<file path="src/rtl/serial_adder_n.sv">
// Multi-cycle adder/subtractor: DIGIT bits per clock, LSB first, carry held in a register.
// One-cycle done pulse; sum/carry/overflow update only on the completing edge.
module serial_adder_n #(
    parameter int WIDTH = 8,
    parameter int DIGIT = 1
) (
    input  logic             clk,
    input  logic             rst,
    input  logic             start,
    input  logic             sub,
    input  logic [WIDTH-1:0] a,
    input  logic [WIDTH-1:0] b,
    output logic             busy,
    output logic             done,
    output logic [WIDTH-1:0] sum,
    output logic             carry,
    output logic             overflow
);
    localparam int N  = (DIGIT > 0) ? WIDTH / DIGIT : 1;
    localparam int CW = $clog2(N + 1);

    generate
        if (WIDTH < 2 || DIGIT < 1 || (WIDTH % DIGIT) != 0) begin : g_bad_params
            $error("serial_adder_n: DIGIT must divide WIDTH and WIDTH must be >= 2");
        end
    endgenerate

    typedef enum logic [1:0] {S_IDLE, S_RUN, S_DONE} state_t;

    state_t           state_q;
    logic [WIDTH-1:0] a_q, b_q, res_q, res_d, sum_q;
    logic             cy_q, carry_q, ovf_q, busy_q, done_q;
    logic [CW-1:0]    cnt_q;

    logic [DIGIT-1:0] slice_sum;
    logic             slice_co;
    logic             msb_cin;

    // One DIGIT-bit slice; on the last slice its top bit is the operand MSB,
    // so the carry into that bit is recovered from the sum bit.
    always_comb begin
        {slice_co, slice_sum} = {1'b0, a_q[DIGIT-1:0]} + {1'b0, b_q[DIGIT-1:0]}
                              + (DIGIT+1)'(cy_q);
        msb_cin = a_q[DIGIT-1] ^ b_q[DIGIT-1] ^ slice_sum[DIGIT-1];
        res_d   = (res_q >> DIGIT) | (WIDTH'(slice_sum) << (WIDTH - DIGIT));
    end

    always_ff @(posedge clk or posedge rst) begin
        if (rst) begin
            state_q <= S_IDLE;
            a_q     <= '0;
            b_q     <= '0;
            res_q   <= '0;
            cy_q    <= 1'b0;
            cnt_q   <= '0;
            sum_q   <= '0;
            carry_q <= 1'b0;
            ovf_q   <= 1'b0;
            busy_q  <= 1'b0;
            done_q  <= 1'b0;
        end else begin
            unique case (state_q)
                S_IDLE, S_DONE: begin
                    done_q <= 1'b0;
                    if (start) begin
                        // Subtraction is a + ~b + 1: the +1 enters as the initial carry.
                        a_q     <= a;
                        b_q     <= sub ? ~b : b;
                        cy_q    <= sub;
                        cnt_q   <= '0;
                        busy_q  <= 1'b1;
                        state_q <= S_RUN;
                    end else begin
                        state_q <= S_IDLE;
                    end
                end
                S_RUN: begin
                    a_q   <= a_q >> DIGIT;
                    b_q   <= b_q >> DIGIT;
                    cy_q  <= slice_co;
                    res_q <= res_d;
                    cnt_q <= cnt_q + 1'b1;
                    if (cnt_q == CW'(N - 1)) begin
                        sum_q   <= res_d;
                        carry_q <= slice_co;
                        ovf_q   <= msb_cin ^ slice_co;
                        busy_q  <= 1'b0;
                        done_q  <= 1'b1;
                        state_q <= S_DONE;
                    end
                end
                default: state_q <= S_IDLE;
            endcase
        end
    end

    assign busy     = busy_q;
    assign done     = done_q;
    assign sum      = sum_q;
    assign carry    = carry_q;
    assign overflow = ovf_q;
endmodule

</file>
<file path="config.mk">
export PLATFORM = asap7
export DESIGN_NAME = serial_adder_n
export DESIGN_NICKNAME = d
export VERILOG_FILES = /design/src/rtl/serial_adder_n.sv
export SDC_FILE = /design/constraint.sdc
export NUM_CORES = 1
export LEC_CHECK = 0
export BUFFER_PORTS_ARGS = -buffer_cell BUFx4_ASAP7_75t_R
export CAP_MARGIN = 20
export CORE_MARGIN = 1
export CORE_UTILIZATION = 60
export CORNER = BC
export DETAILED_ROUTE_END_ITERATION = 16
export GPL_ROUTABILITY_DRIVEN = 0
export HOLD_SLACK_MARGIN = 12.0
export PLACE_DENSITY = 0.86
export SLEW_MARGIN = 20
export SYNTH_ARGS = -nofsm -noshare
export SYNTH_HDL_FRONTEND = slang
export SYNTH_SLANG_ARGS = --single-unit
</file>
<file path="constraint.sdc">
# times in ps, capacitances in fF
create_clock -name clk -period 270 [get_ports clk]
set_clock_uncertainty 15 [all_clocks]
set_input_delay 27 -clock clk [delete_from_list [all_inputs] [get_ports clk]]
set_output_delay 27 -clock clk [all_outputs]
set_load 2 [all_outputs]
</file>
Word-level counts from Yosys, hierarchy flattened --
Index checks and enable logic that the tools add are counted.
Storage, ports and cells: flip-flop bits (word level) 43, bits of input ports 20, output and inout port bits 12, word-level logic and storage cells 48
Operators by class: equality and inequality tests 5, multiplexer cells 17, $add $sub $neg 3, bitwise logic cells 5, reduce and logical (&&, ||, !) cells 7
Operators by type and width (number):
- one-hot mux 8 bit (2 select lines) | 2
- 2-to-1 mux 8 bit | 3
- inverter 8 bit | 1
- bitwise OR 7 x 8 -> 8 bit | 1
- one-hot mux 4 bit (2 select lines) | 1
- one-hot mux 1 bit (2 select lines) | 3
- AND reduction 2 bit | 3
- 2-to-1 mux 1 bit | 5
- adder 4 x 1 -> 4 bit (second input constant) | 1
- == test 4 x 3 -> 1 bit (second input constant) | 1
- 2-to-1 mux 4 bit | 1
- inequality test 2 bit (second input constant) | 2
- one-hot mux 2 bit (2 select lines) | 1
- AND reduction 3 bit | 1
- bitwise XOR 1 bit | 3
- adder 1 x 1 -> 2 bit | 1
- adder 2 x 1 -> 2 bit | 1
- == test 2 x 1 -> 1 bit (second input constant) | 1
- == test 2 bit (second input constant) | 1
- logical NOT 2 bit | 1
- 2-to-1 mux 2 bit | 1
- nonzero test 2 bit | 1
- OR reduction 2 bit | 1

Logic depth before layout (Yosys ltp) --
Gate-level depths: netlist of run 1.
depth in word-level cells 4, depth in mapped cells 6, gate-level depth less buffers 5

Worst setup path after synthesis of run 1 --
OpenSTA, ideal clock, no wires.
path kind register to register, start reg cnt_q[0], end reg sum_q[1] (netlist: sum[1]), arrival 146.4 ps, setup time 14.7 ps, slack 93.9 ps, required time 240.3 ps, path buffers 1, stages on the path, launching flop included 6, period minus slack after synthesis 176.1 ps, cell sequence DFFASRHQNx1 NOR2x2 AND5x2 BUFx6f NAND2x1 OA21x2
Between the ends: word-level cells in the longest chain between the ends 2
RTL lines:
- start: declaration | RTL line 33 | logic [CW-1:0] cnt_q;
- start signal: assignment | RTL line 82 | cnt_q <= cnt_q + 1'b1;
- == test 4 x 3 -> 1 bit | RTL line 83 | if (cnt_q == CW'(N - 1)) begin
- AND reduction 2 bit (no source line)
- end signal: assignment | RTL line 84 | sum_q <= res_d;
- end: declaration | RTL line 31 | logic [WIDTH-1:0] a_q, b_q, res_q, res_d, sum_q;
Every way passes these cells. A chain may end at the register's enable or synchronous reset.

Final worst setup path of run 1 --
start reg state_q[0], end reg sum_q[5] (netlist: sum[5])
Between the ends: word-level cells in the longest chain between the ends 2
RTL lines:
- start: declaration | RTL line 30 | state_t state_q;
- start signal: assignment | RTL line 50 | state_q <= S_IDLE;
- start signal: assignment | RTL line 72 | state_q <= S_RUN;
- start signal: assignment | RTL line 74 | state_q <= S_IDLE;
- == test 2 x 1 -> 1 bit | RTL line 62 | unique case (state_q)
- AND reduction 2 bit (no source line)
Every way passes these cells.

==> results of run 1 <==
==> state kept, by name, indices dropped and copies added (netlist names) <==
name and cells:
a_q 8, b_q 8, sum 8, res_q 7, cnt_q 4, state_q 2
busy 1, carry 1, cy_q 1, done 1, overflow 1
==> critical path: cells and delay by family, from the launching register on <==
kind,cells,cell delay (ps)
DFF,1,57
AOI/OAI and AO/OA,1,27
and+or+nand+nor,1,64
buffers and inverters,1,27
==> layout by cell type, fill, tap and decap left out <==
master and count:
BUFx12 1, NAND2x2 1, AO21x1 14, NAND2x1 11, AO32x1 8, INVx3 1, NOR2x2 1, AOI21x1 9
OA22x2 6, OA21x2 11, OAI21x1 7, AND3x1 8, OR2x4 1, AO21x2 1, NOR2x1 2, BUFx2 36
AND5x2 1, DFFASRHQNx1 42, OR3x1 2, INVx1 25, FAx1 1, BUFx4 31, BUFx3 2, BUFx8 1
XNOR2x2 9, TIEHIx1 42, AND2x2 3, OAI22x1 2, AO221x1 1
==> worst max path at each step <==
| stage | from | end | depth (start not counted) |
|---|---|---|---|
| after global routing | state_q[0] | sum[5] | 3 |
| after CTS | state_q[0] | sum[4] | 3 |
| after detailed placement | state_q[0] | sum[4] | 3 |
| final | state_q[0] | sum[5] | 3 |
| after floorplan | cnt_q[0] | sum[1] | 5 |
| after global placement | state_q[0] | sum[2] | 3 |
==> per-stage QoR <==
step	utilization	instance area [µm²]	instances	total power, W
after floorplan	-	31.4	221	0.000931
final	0.807	37.9	330	0.00115
after detailed placement	0.742	34.9	292	0.000996
after CTS	0.804	37.8	328	0.00115
after global routing	0.807	37.9	330	0.00118
after global placement	0.742	34.9	292	0.000987
==> cell families (layout without fill, tap and decap cells) <==
kind of cell / after synthesis / in the layout / synth area share
compound gates: 59 / 59 / 0.221
xor+xnor: 9 / 9 / 0.0487
fa+ha+maj: 1 / 1 / 0.00688
buf+inv: 38 / 97 / 0.0846
flops: 42 / 42 / 0.537
other cells: 1 / 42 / 0.00147
simple gates: 30 / 30 / 0.100
==> Yosys cell counts, drive strengths merged (2+ instances only) <==
cell type | instances | area share
OAI22 | 2 | 0.0098
XNOR2 | 9 | 0.049
INV | 26 | 0.039
AOI21 | 9 | 0.035
DFFASRHQN | 42 | 0.54
OAI21 | 7 | 0.028
AO32 | 8 | 0.031
BUF | 12 | 0.045
AND2 | 3 | 0.0088
AND3 | 8 | 0.024
OR3 | 2 | 0.0059
NOR2 | 3 | 0.011
OA22 | 6 | 0.029
NAND2 | 12 | 0.037
OA21 | 11 | 0.038
AO21 | 15 | 0.045
==> per-layer routing <==
layer	up-vias	share of wire
M1	752	-
M2	1102	0.32
M3	120	0.54
M4	20	0.10
M5	0	0.034
M6	0	0
M7	-	0
==> cell type report <==
class                      instances  area (µm²)
fill                             228        9.08
multi-input combinational         99        11.2
inverter                          26        1.17
tap                               50        1.46
clock buffer                       8       0.846
tie                               42        1.84
timing repair buffer              63        5.53
sequential                        42        15.9
==> timing repair <==
action,CTS,global route
hold buffers,28,2
setup buffers,0,0
endpoints found under the hold margin,60,2
==> where the power goes <==
group | switching [W] | internal (W) | total (W)
clock network | 0.0000724 | 0.0000714 | 0.000144
logic | 0.000267 | 0.000272 | 0.000539
registers | 0.0000789 | 0.000385 | 0.000464
==> flow_metrics.env, run 1 <==
export IMPL_crit_reg2reg_capture="sum[5]"
export IMPL_timing_critical_path_required_ps=282
export IMPL_timing_hold_worst_class="in2async"
export IMPL_cts_reportedPaths_clkPinSlew_ps=27
export IMPL_layout_drive_gt1_share=0.379
export IMPL_avgViaCountPerCell=6.04
export IMPL_floorplan_die_width_um=9.03
export IMPL_crit_slowest_cell="AND5x2"
export IMPL_rsz0062_at_grt="no"
export IMPL_synthesis_area_per_instance_um2=0.165
export IMPL_dp_hpwl_um=326
export IMPL_setup_viol=0
export IMPL_pin_count_of_the_biggest_net_entering_global_routing=43
export IMPL_fin_crit_ps=208
export IMPL_cp_end_kind="flip-flop"
export IMPL_power_density_nw_per_um2=30200
export IMPL_worst_pin_slew_ps=97.2
export IMPL_ctsRootBufferMaster="BUFx2"
export IMPL_clock_sinks=42
export IMPL_place_worst_setup_slack_ps=68.7
export IMPL_io_buffers=31
export IMPL_num_nets_final=300
export IMPL_top_ff_cell_synth="DFFASRHQNx1"
export IMPL_drt_iter0_markers=65
export IMPL_r2r_cells=3
export IMPL_top_usage_layer="M3"
export IMPL_timing_critical_path_from_type="flip-flop"
export IMPL_drv_slew=0
export IMPL_coreArea_um2=47.0
export IMPL_routedLengthm2_um=162
export IMPL_setup_reg_to_reg_worst_slack_ps=62
export IMPL_initial_core_util=0.631
export IMPL_groute_usage_overall=0.0836
export IMPL_route_vias_total=1994
export IMPL_global_route_usage_m2=0.173
export IMPL_path_class="reg2reg"
export IMPL_cp_slowest_stage_delay_ps=64
export IMPL_fmax_ghz=4.81
export IMPL_synthCells=180
export IMPL_worstSkewPairLatency_ps=39
export IMPL_num_rows=25
export IMPL_antenna_violating_nets_post_route=0
export IMPL_tritoncts="built"
export IMPL_post_route_drc_count=0
export IMPL_global_route_overflow_total=0
export IMPL_slew_headroom=0.696
export IMPL_timing_rr_start="state_q[0]"
export IMPL_global_route_usage_m4=0.0339
export IMPL_cts_resized_gates=0
export IMPL_drt_wirelength_per_cell_um=1.54
export IMPL_numCtsBuffers=5
export IMPL_p_leak_nw=17.8
export IMPL_grt_pass1_vias=1932
export IMPL_area_growth_syn_to_layout_pct=27.9
export IMPL_netlist_area_um2=29.7
export IMPL_total_wire_length_after_detailed_routing_um=507
export IMPL_max_vdd_ir_drop_mv=6.60
export IMPL_postLayoutSetupSlackWorst_ps=61.9
export IMPL_yosysWarnings=1
export IMPL_m3_routed_wl_um=274
export IMPL_synth_distinct_cells=30
export IMPL_cp_arrival_ps=220
export IMPL_timing_hold_violations_final=0
export IMPL_wl_m4_um=52
export IMPL_cts_max_path_bufs=2
export IMPL_floorplan_die_area_um2=81.5
export IMPL_finalCritPeriodShare=0.771
export IMPL_worst_hold_slack_ps=13.3
export IMPL_setup_tns_ps=0
export IMPL_post_synthesis_sequential_area_ratio=0.537
export IMPL_antenna_cells_inserted=0
export IMPL_grt_pass1_wl_um=852
export IMPL_grt_m3_usage=0.180
export IMPL_synth_async_reset_ratio=1.00
export IMPL_crit_path_cell_trace="INVx3, AND5x2, OA21x2"
export IMPL_synth_ff_latch_count=42
export IMPL_outcome="complete, no violations"
export IMPL_cts_max_level=2
export IMPL_top_level_ports=32
export IMPL_max_cap_violations=0
export IMPL_firstDrtPassIters=4
export IMPL_die_y_um=9.03
export IMPL_critPathMaxFanout=24
Power figures use the tool's default switching activity.
==> inputs of run 2 (changes only) <==
- ABC_AREA: not set -> 1
- CORE_UTILIZATION: 60 -> 52
- PLACE_DENSITY: 0.86 -> 0.79
- clock period: 270 -> 170 ps (I/O delays scaled with it)
==> run 2 against run 1 <==
Maximum frequency is 20% higher; critical endpoint is now b_q[6]; worst hold slack improved by 0.44 ps; final area increased by 20%; the run now ends with setup timing unresolved; largest cell class unchanged.
==> flow_metrics.env, run 2 <==
export IMPL_global_route_usage_m4=0.0271
export IMPL_post_route_drc_count=0
export IMPL_crit_slowest_cell="DFFASRHQNx1"
export IMPL_slew_headroom=0.687
export IMPL_antenna_cells_inserted=0
export IMPL_synthesis_area_per_instance_um2=0.154
export IMPL_layout_cells_most_common_list="60 x BUFx2, 42 x DFFASRHQNx1, 42 x TIEHIx1"
export IMPL_firstDrtPassIters=3
export IMPL_initial_core_util=0.536
export IMPL_grt_pass1_vias=2179
export IMPL_netlist_area_um2=33.3
export IMPL_top_level_ports=32
export IMPL_yosys_top_cells_area="DFFASRHQNx1 48%, NAND2x1 6.0%, OAI21x1 6.0%"
export IMPL_p_leak_nw=22.0
export IMPL_drt_wirelength_per_cell_um=1.37
export IMPL_cp_end_kind="flip-flop"
export IMPL_layout_drive_gt1_share=0.375
export IMPL_top_ff_cell_synth="DFFASRHQNx1"
export IMPL_coreArea_um2=62.2
export IMPL_crit_path_cell_trace="INVx2, NAND2x2, BUFx10, OR2x2, NAND3x1"
export IMPL_post_synthesis_sequential_area_ratio=0.478
export IMPL_global_route_usage_m2=0.165
export IMPL_synth_ff_latch_count=42
export IMPL_numCtsBuffers=5
export IMPL_cp_top_family="flip-flops"
export IMPL_seq_area_um2=15.9
export IMPL_worst_hold_slack_ps=13.7
export IMPL_cts_max_level=2
export IMPL_most_common_cell_after_layout_fill_and_taps_aside="BUFx2"
export IMPL_cts_max_path_bufs=2
export IMPL_clock_sinks=42
export IMPL_route_vias_total=2240
export IMPL_drv_slew=0
export IMPL_floorplan_die_area_um2=100
export IMPL_timing_critical_path_from_type="flip-flop"
export IMPL_ctsRootBufferMaster="BUFx2"
export IMPL_multi_input_area_um2=14.1
export IMPL_max_vdd_ir_drop_mv=11.6
export IMPL_groute_usage_overall=0.0752
export IMPL_dp_hpwl_um=377
export IMPL_yosysWarnings=1
export IMPL_grt_m3_usage=0.154
export IMPL_power_density_nw_per_um2=48700
export IMPL_drt_iter0_markers=26
export IMPL_postLayoutSetupSlackWorst_ps=-3.81
export IMPL_layoutNonFillerInstCount=418
export IMPL_num_rows=29
export IMPL_max_cap_violations=0
export IMPL_post_synth_top_count_cell="DFFASRHQNx1"
export IMPL_pin_count_of_the_biggest_net_entering_global_routing=43
export IMPL_area_growth_syn_to_layout_pct=36.8
export IMPL_cp_slowest_stage_delay_ps=57
export IMPL_cp_arrival_ps=187
export IMPL_antenna_violating_nets_post_route=0
export IMPL_path_class="reg2reg"
export IMPL_critPathMaxFanout=26
export IMPL_die_y_um=10.0
export IMPL_report_power_total_w=0.00222
export IMPL_fillerInstances=309
export IMPL_top_usage_layer="M2"
export IMPL_synthCells=216
export IMPL_avgViaCountPerCell=5.36
export IMPL_floorplan_die_width_um=10.0
export IMPL_failed_checks="setup timing"
export IMPL_tritoncts="built"
export IMPL_outcome="finished with violations"
export IMPL_timing_hold_worst_class="in2reg"
export IMPL_fin_crit_ps=174
export IMPL_io_buffers=31
export IMPL_total_wire_length_after_detailed_routing_um=572
export IMPL_synth_top_cells_by_count="42 x DFFASRHQNx1, 40 x INVx1, 23 x NAND2x1"
export IMPL_timing_critical_path_required_ps=183
export IMPL_worstSkewPairLatency_ps=40
export IMPL_finalCritPeriodShare=1.02
export IMPL_grt_pass1_wl_um=965
export IMPL_rsz0062_at_grt="yes"
export IMPL_synth_distinct_cells=28
export IMPL_setup_viol=10
export IMPL_num_nets_final=380
export IMPL_place_inst=354
export IMPL_cts_reportedPaths_clkPinSlew_ps=27
export IMPL_worst_pin_slew_ps=100
export IMPL_global_route_overflow_total=0
export IMPL_fmax_ghz=5.75
export IMPL_synth_top_cell_area_share=0.478
export IMPL_most_area_hungry_cell_type_in_the_yosys_netlist="DFFASRHQNx1"
export IMPL_timing_hold_violations_final=0
export IMPL_total_buffers_and_inverters_traversed_by_the_critical_path=2
export IMPL_synth_async_reset_ratio=1.00
[run 2: final timing paths]
path | startpoint | end | slack, ps | cells past startpoint
min | a[5] | a_q[5] | 14 | 6
min reg2reg | b_q[7] | b_q[7] | 23 | 1
min in group asynchronous | rst | a_q[4] | 15 | 5
max | state_q[0] | b_q[6] | -4 | 5
max reg2reg | state_q[0] | b_q[6] | -4 | 5
max in group asynchronous | rst | done | 95 | 5
[run 2: what timing repair did]
item,4_1_cts,5_1_grt
pin swaps,1,2
setup endpoints to repair,6,23
hold buffers,52,2
endpoints found under the hold margin,63,2
gates resized for setup,1,1
setup buffers,1,1
[run 2: cells by family after synthesis]
kind of cell / Yosys count / share of synthesized area
AO/OA/AOI/OAI: 46 / 0.162
XOR/XNOR: 8 / 0.0385
adder cells (fa/ha/maj): 1 / 0.00613
buffers and inverters: 53 / 0.0980
flip-flops: 42 / 0.478
other: 1 / 0.00131
AND/OR/NAND/NOR: 65 / 0.216
[run 2: tightest hold or removal path, delay by kind of cell]
kind	cells	cell delay, ps
compound gates	2	13
buf+inv	4	53
[run 2: final cells by class]
type	count	share of cell area
inverter	44	0.0445
tie	42	0.0403
clock buffer	8	0.0186
multi-input combinational	120	0.309
timing repair buffer	104	0.201
tap	58	0.0371
sequential	42	0.349
[run 2: routing by layer]
| metal | wire, µm | vias to the layer above |
|---|---|---|
| M1 | - | 908 |
| M2 | 209 | 1211 |
| M3 | 299 | 101 |
| M4 | 47 | 20 |
| M5 | 16 | 0 |
| M6 | 0 | 0 |
| M7 | 0 | - |
[run 2: through the flow]
| stage | worst slack (ps) | util | area (µm²) | setup TNS (ps) |
|---|---|---|---|---|
| floorplan | 0.104 | - | 35.1 | 0 |
| global placement | 2.35 | 0.652 | 40.5 | 0 |
| detailed placement | -1.86 | 0.652 | 40.5 | -2.19 |
| CTS | -1.17 | 0.729 | 45.3 | -2.68 |
| global route | -9.24 | 0.733 | 45.6 | -75.8 |
| finish | -3.81 | 0.733 | 45.6 | -17.9 |
[run 2: where the power goes]
| group | leakage [nW] | switching, W | internal, W |
|---|---|---|---|
| clock | 0.641 | 0.000120 | 0.000114 |
| combinational | 16.6 | 0.000713 | 0.000559 |
| sequential | 4.79 | 0.000104 | 0.000611 |
==> inputs of run 3 (changes only) <==
- GPL_TIMING_DRIVEN: not set -> 0
==> run 3 against run 2 <==
The flow still finishes with violations (setup timing); via count grew 6.2%; register-to-register slack barely moved; core utilization up 3.5 points; clock-buffer cell count fell by 1; final area is 4.8% higher; sequential power about the same; critical path depth unchanged; combinational power up 18%; power rose by 7.8%; clock power fell by 24%; maximum frequency down 0.51%.
==> flow_metrics.env, run 3 (synthesized netlist as in run 2, its figures left out) <==
export IMPL_die_y_um=10.0
export IMPL_numCtsBuffers=5
export IMPL_pin_count_of_the_biggest_net_entering_global_routing=17
export IMPL_global_route_overflow_total=0
export IMPL_postLayoutSetupSlackWorst_ps=-4.71
export IMPL_top_level_ports=32
export IMPL_layout_cells_most_common_list="59 x BUFx2, 42 x DFFASRHQNx1, 42 x TIEHIx1"
export IMPL_m3_routed_wl_um=324
export IMPL_max_vdd_ir_drop_mv=13.3
export IMPL_most_common_cell_after_layout_fill_and_taps_aside="BUFx2"
export IMPL_cp_arrival_ps=187
export IMPL_timing_critical_path_required_ps=182
export IMPL_path_class="reg2reg"
export IMPL_routedLengthm2_um=232
export IMPL_power_density_nw_per_um2=50100
export IMPL_p_leak_nw=23.6
export IMPL_outcome="finished with violations"
export IMPL_setup_viol=2
export IMPL_crit_reg2reg_capture="res_q[7]"
export IMPL_switching_share=0.439
export IMPL_worst_hold_slack_ps=13.5
export IMPL_cts_max_path_bufs=2
export IMPL_num_nets_final=386
export IMPL_r2r_cells=5
export IMPL_fin_crit_ps=175
export IMPL_drv_slew=0
export IMPL_dp_hpwl_um=386
export IMPL_num_rows=29
export IMPL_clock_sinks=42
export IMPL_area_growth_syn_to_layout_pct=43.4
export IMPL_intPower_w=0.00134
export IMPL_cts_reportedPaths_clkPinSlew_ps=27
export IMPL_finalCritPeriodShare=1.03
export IMPL_firstDrtPassIters=3
export IMPL_critical_path_endpoint="res_q[7]"
export IMPL_floorplan_die_area_um2=100
export IMPL_coreArea_um2=62.2
export IMPL_io_buffers=30
export IMPL_tritoncts="built"
export IMPL_postPlaceCellArea_um2=40.3
export IMPL_failed_checks="setup timing"
export IMPL_rsz0062_at_grt="yes"
export IMPL_comb_power_share=0.626
export IMPL_grt_pass1_wl_um=1020
export IMPL_slew_headroom=0.856
export IMPL_initial_core_util=0.536
export IMPL_worst_pin_slew_ps=46.1
export IMPL_setup_reg_to_reg_worst_slack_ps=-5
export IMPL_drt_wirelength_per_cell_um=1.50
export IMPL_power_frac_clock=0.074
export IMPL_groute_usage_overall=0.0791
export IMPL_power_frac_seq=0.299
export IMPL_layout_drive_gt1_share=0.413
export IMPL_grt_pass1_vias=2314
export IMPL_wl_m4_um=57
export IMPL_switching_power_w=0.00105
export IMPL_fin_util=0.768
export IMPL_drt_iter0_markers=57
export IMPL_timing_rr_start="b_q[0]"
export IMPL_avgViaCountPerCell=5.61
export IMPL_cts_max_level=2
export IMPL_finalInstanceArea_um2=47.8
export IMPL_floorplan_die_width_um=10.0
export IMPL_timing_critical_path_from_type="flip-flop"
export IMPL_worstSkewPairLatency_ps=39
export IMPL_antenna_cells_inserted=0
export IMPL_total_wire_length_after_detailed_routing_um=634
export IMPL_antenna_violating_nets_post_route=0
export IMPL_fmax_ghz=5.72
export IMPL_post_route_drc_count=0
export IMPL_timing_hold_worst_class="in2reg"
export IMPL_max_cap_violations=0
export IMPL_worstSetupStartpoint="b_q[0]"
export IMPL_route_vias_total=2378
export IMPL_timing_hold_violations_final=0
export IMPL_ctsRootBufferMaster="BUFx2"
export IMPL_place_worst_setup_slack_ps=-12.6
export IMPL_cp_end_kind="flip-flop"
export IMPL_critPathMaxFanout=3
## run 3: power groups by stage
stage	Sequential [W]	Clock (W)	Combinational, W
2_1_floorplan	0.000727	0	0.000980
3_3_place_gp	0.000736	0	0.00115
3_5_place_dp	0.000739	0	0.00117
4_1_cts	0.000716	0.000178	0.00131
5_1_grt	0.000727	0.000190	0.00156
6_report	0.000717	0.000178	0.00150
## run 3: stage by stage
stage	setup TNS [ps]	instances	power, W
2_1_floorplan	0	257	0.00171
3_3_place_gp	-47.5	345	0.00189
3_5_place_dp	-68.8	347	0.00191
4_1_cts	-7.94	414	0.00221
5_1_grt	-65.0	424	0.00247
6_report	-5.67	424	0.00239
## run 3: final cells by class
type                    count  area [µm²]
clock inverters             1      0.0729
plain buffers               9        1.63
well taps                  58        1.69
flip-flops and latches     42        15.9
fillers                   277        14.4
clock buffers               7       0.510
repair buffers            100        8.75
repair inverters            1      0.0875
inverters                  44        2.13
multi-input cells         120        15.1
tie cells                  42        1.84
## run 3: worst max-delay path: stages, from the launching register on
cell         delay [ps]
DFFASRHQNx1          46
INVx2                11
FAx1                 48
BUFx3                22
NOR2x1                8
AO21x1               12
## run 3: repair_timing
item                       in CTS  in global routing
pin swaps                       3                 10
hold buffers                   50                  0
setup endpoints to repair      27                 35
resized for setup               8                 15
gates cloned                    1                  1
setup buffers                   8                  9
hold endpoints to repair       31                  0
## run 3: how the worst min path moves through the flow
| stage | startpoint | to | slack, ps | depth (start not counted) |
|---|---|---|---|---|
| after floorplan | a[0] | a_q[0] | 3 | 2 |
| after global placement | a[3] | a_q[3] | 21 | 3 |
| after detailed placement | a[6] | a_q[6] | 22 | 3 |
| final | a[5] | a_q[5] | 13 | 6 |
| after CTS | a[6] | a_q[6] | 12 | 6 |
| after global routing | a[5] | a_q[5] | 12 | 6 |
## run 3: metal layers
layer,GRT usage,share of wire,up-vias
M2,0.167,0.37,1303
M1,-,-,912
M4,0.0275,0.090,28
M3,0.167,0.51,135
M5,0.0219,0.033,0
M6,0,0,0
M7,0,0,-
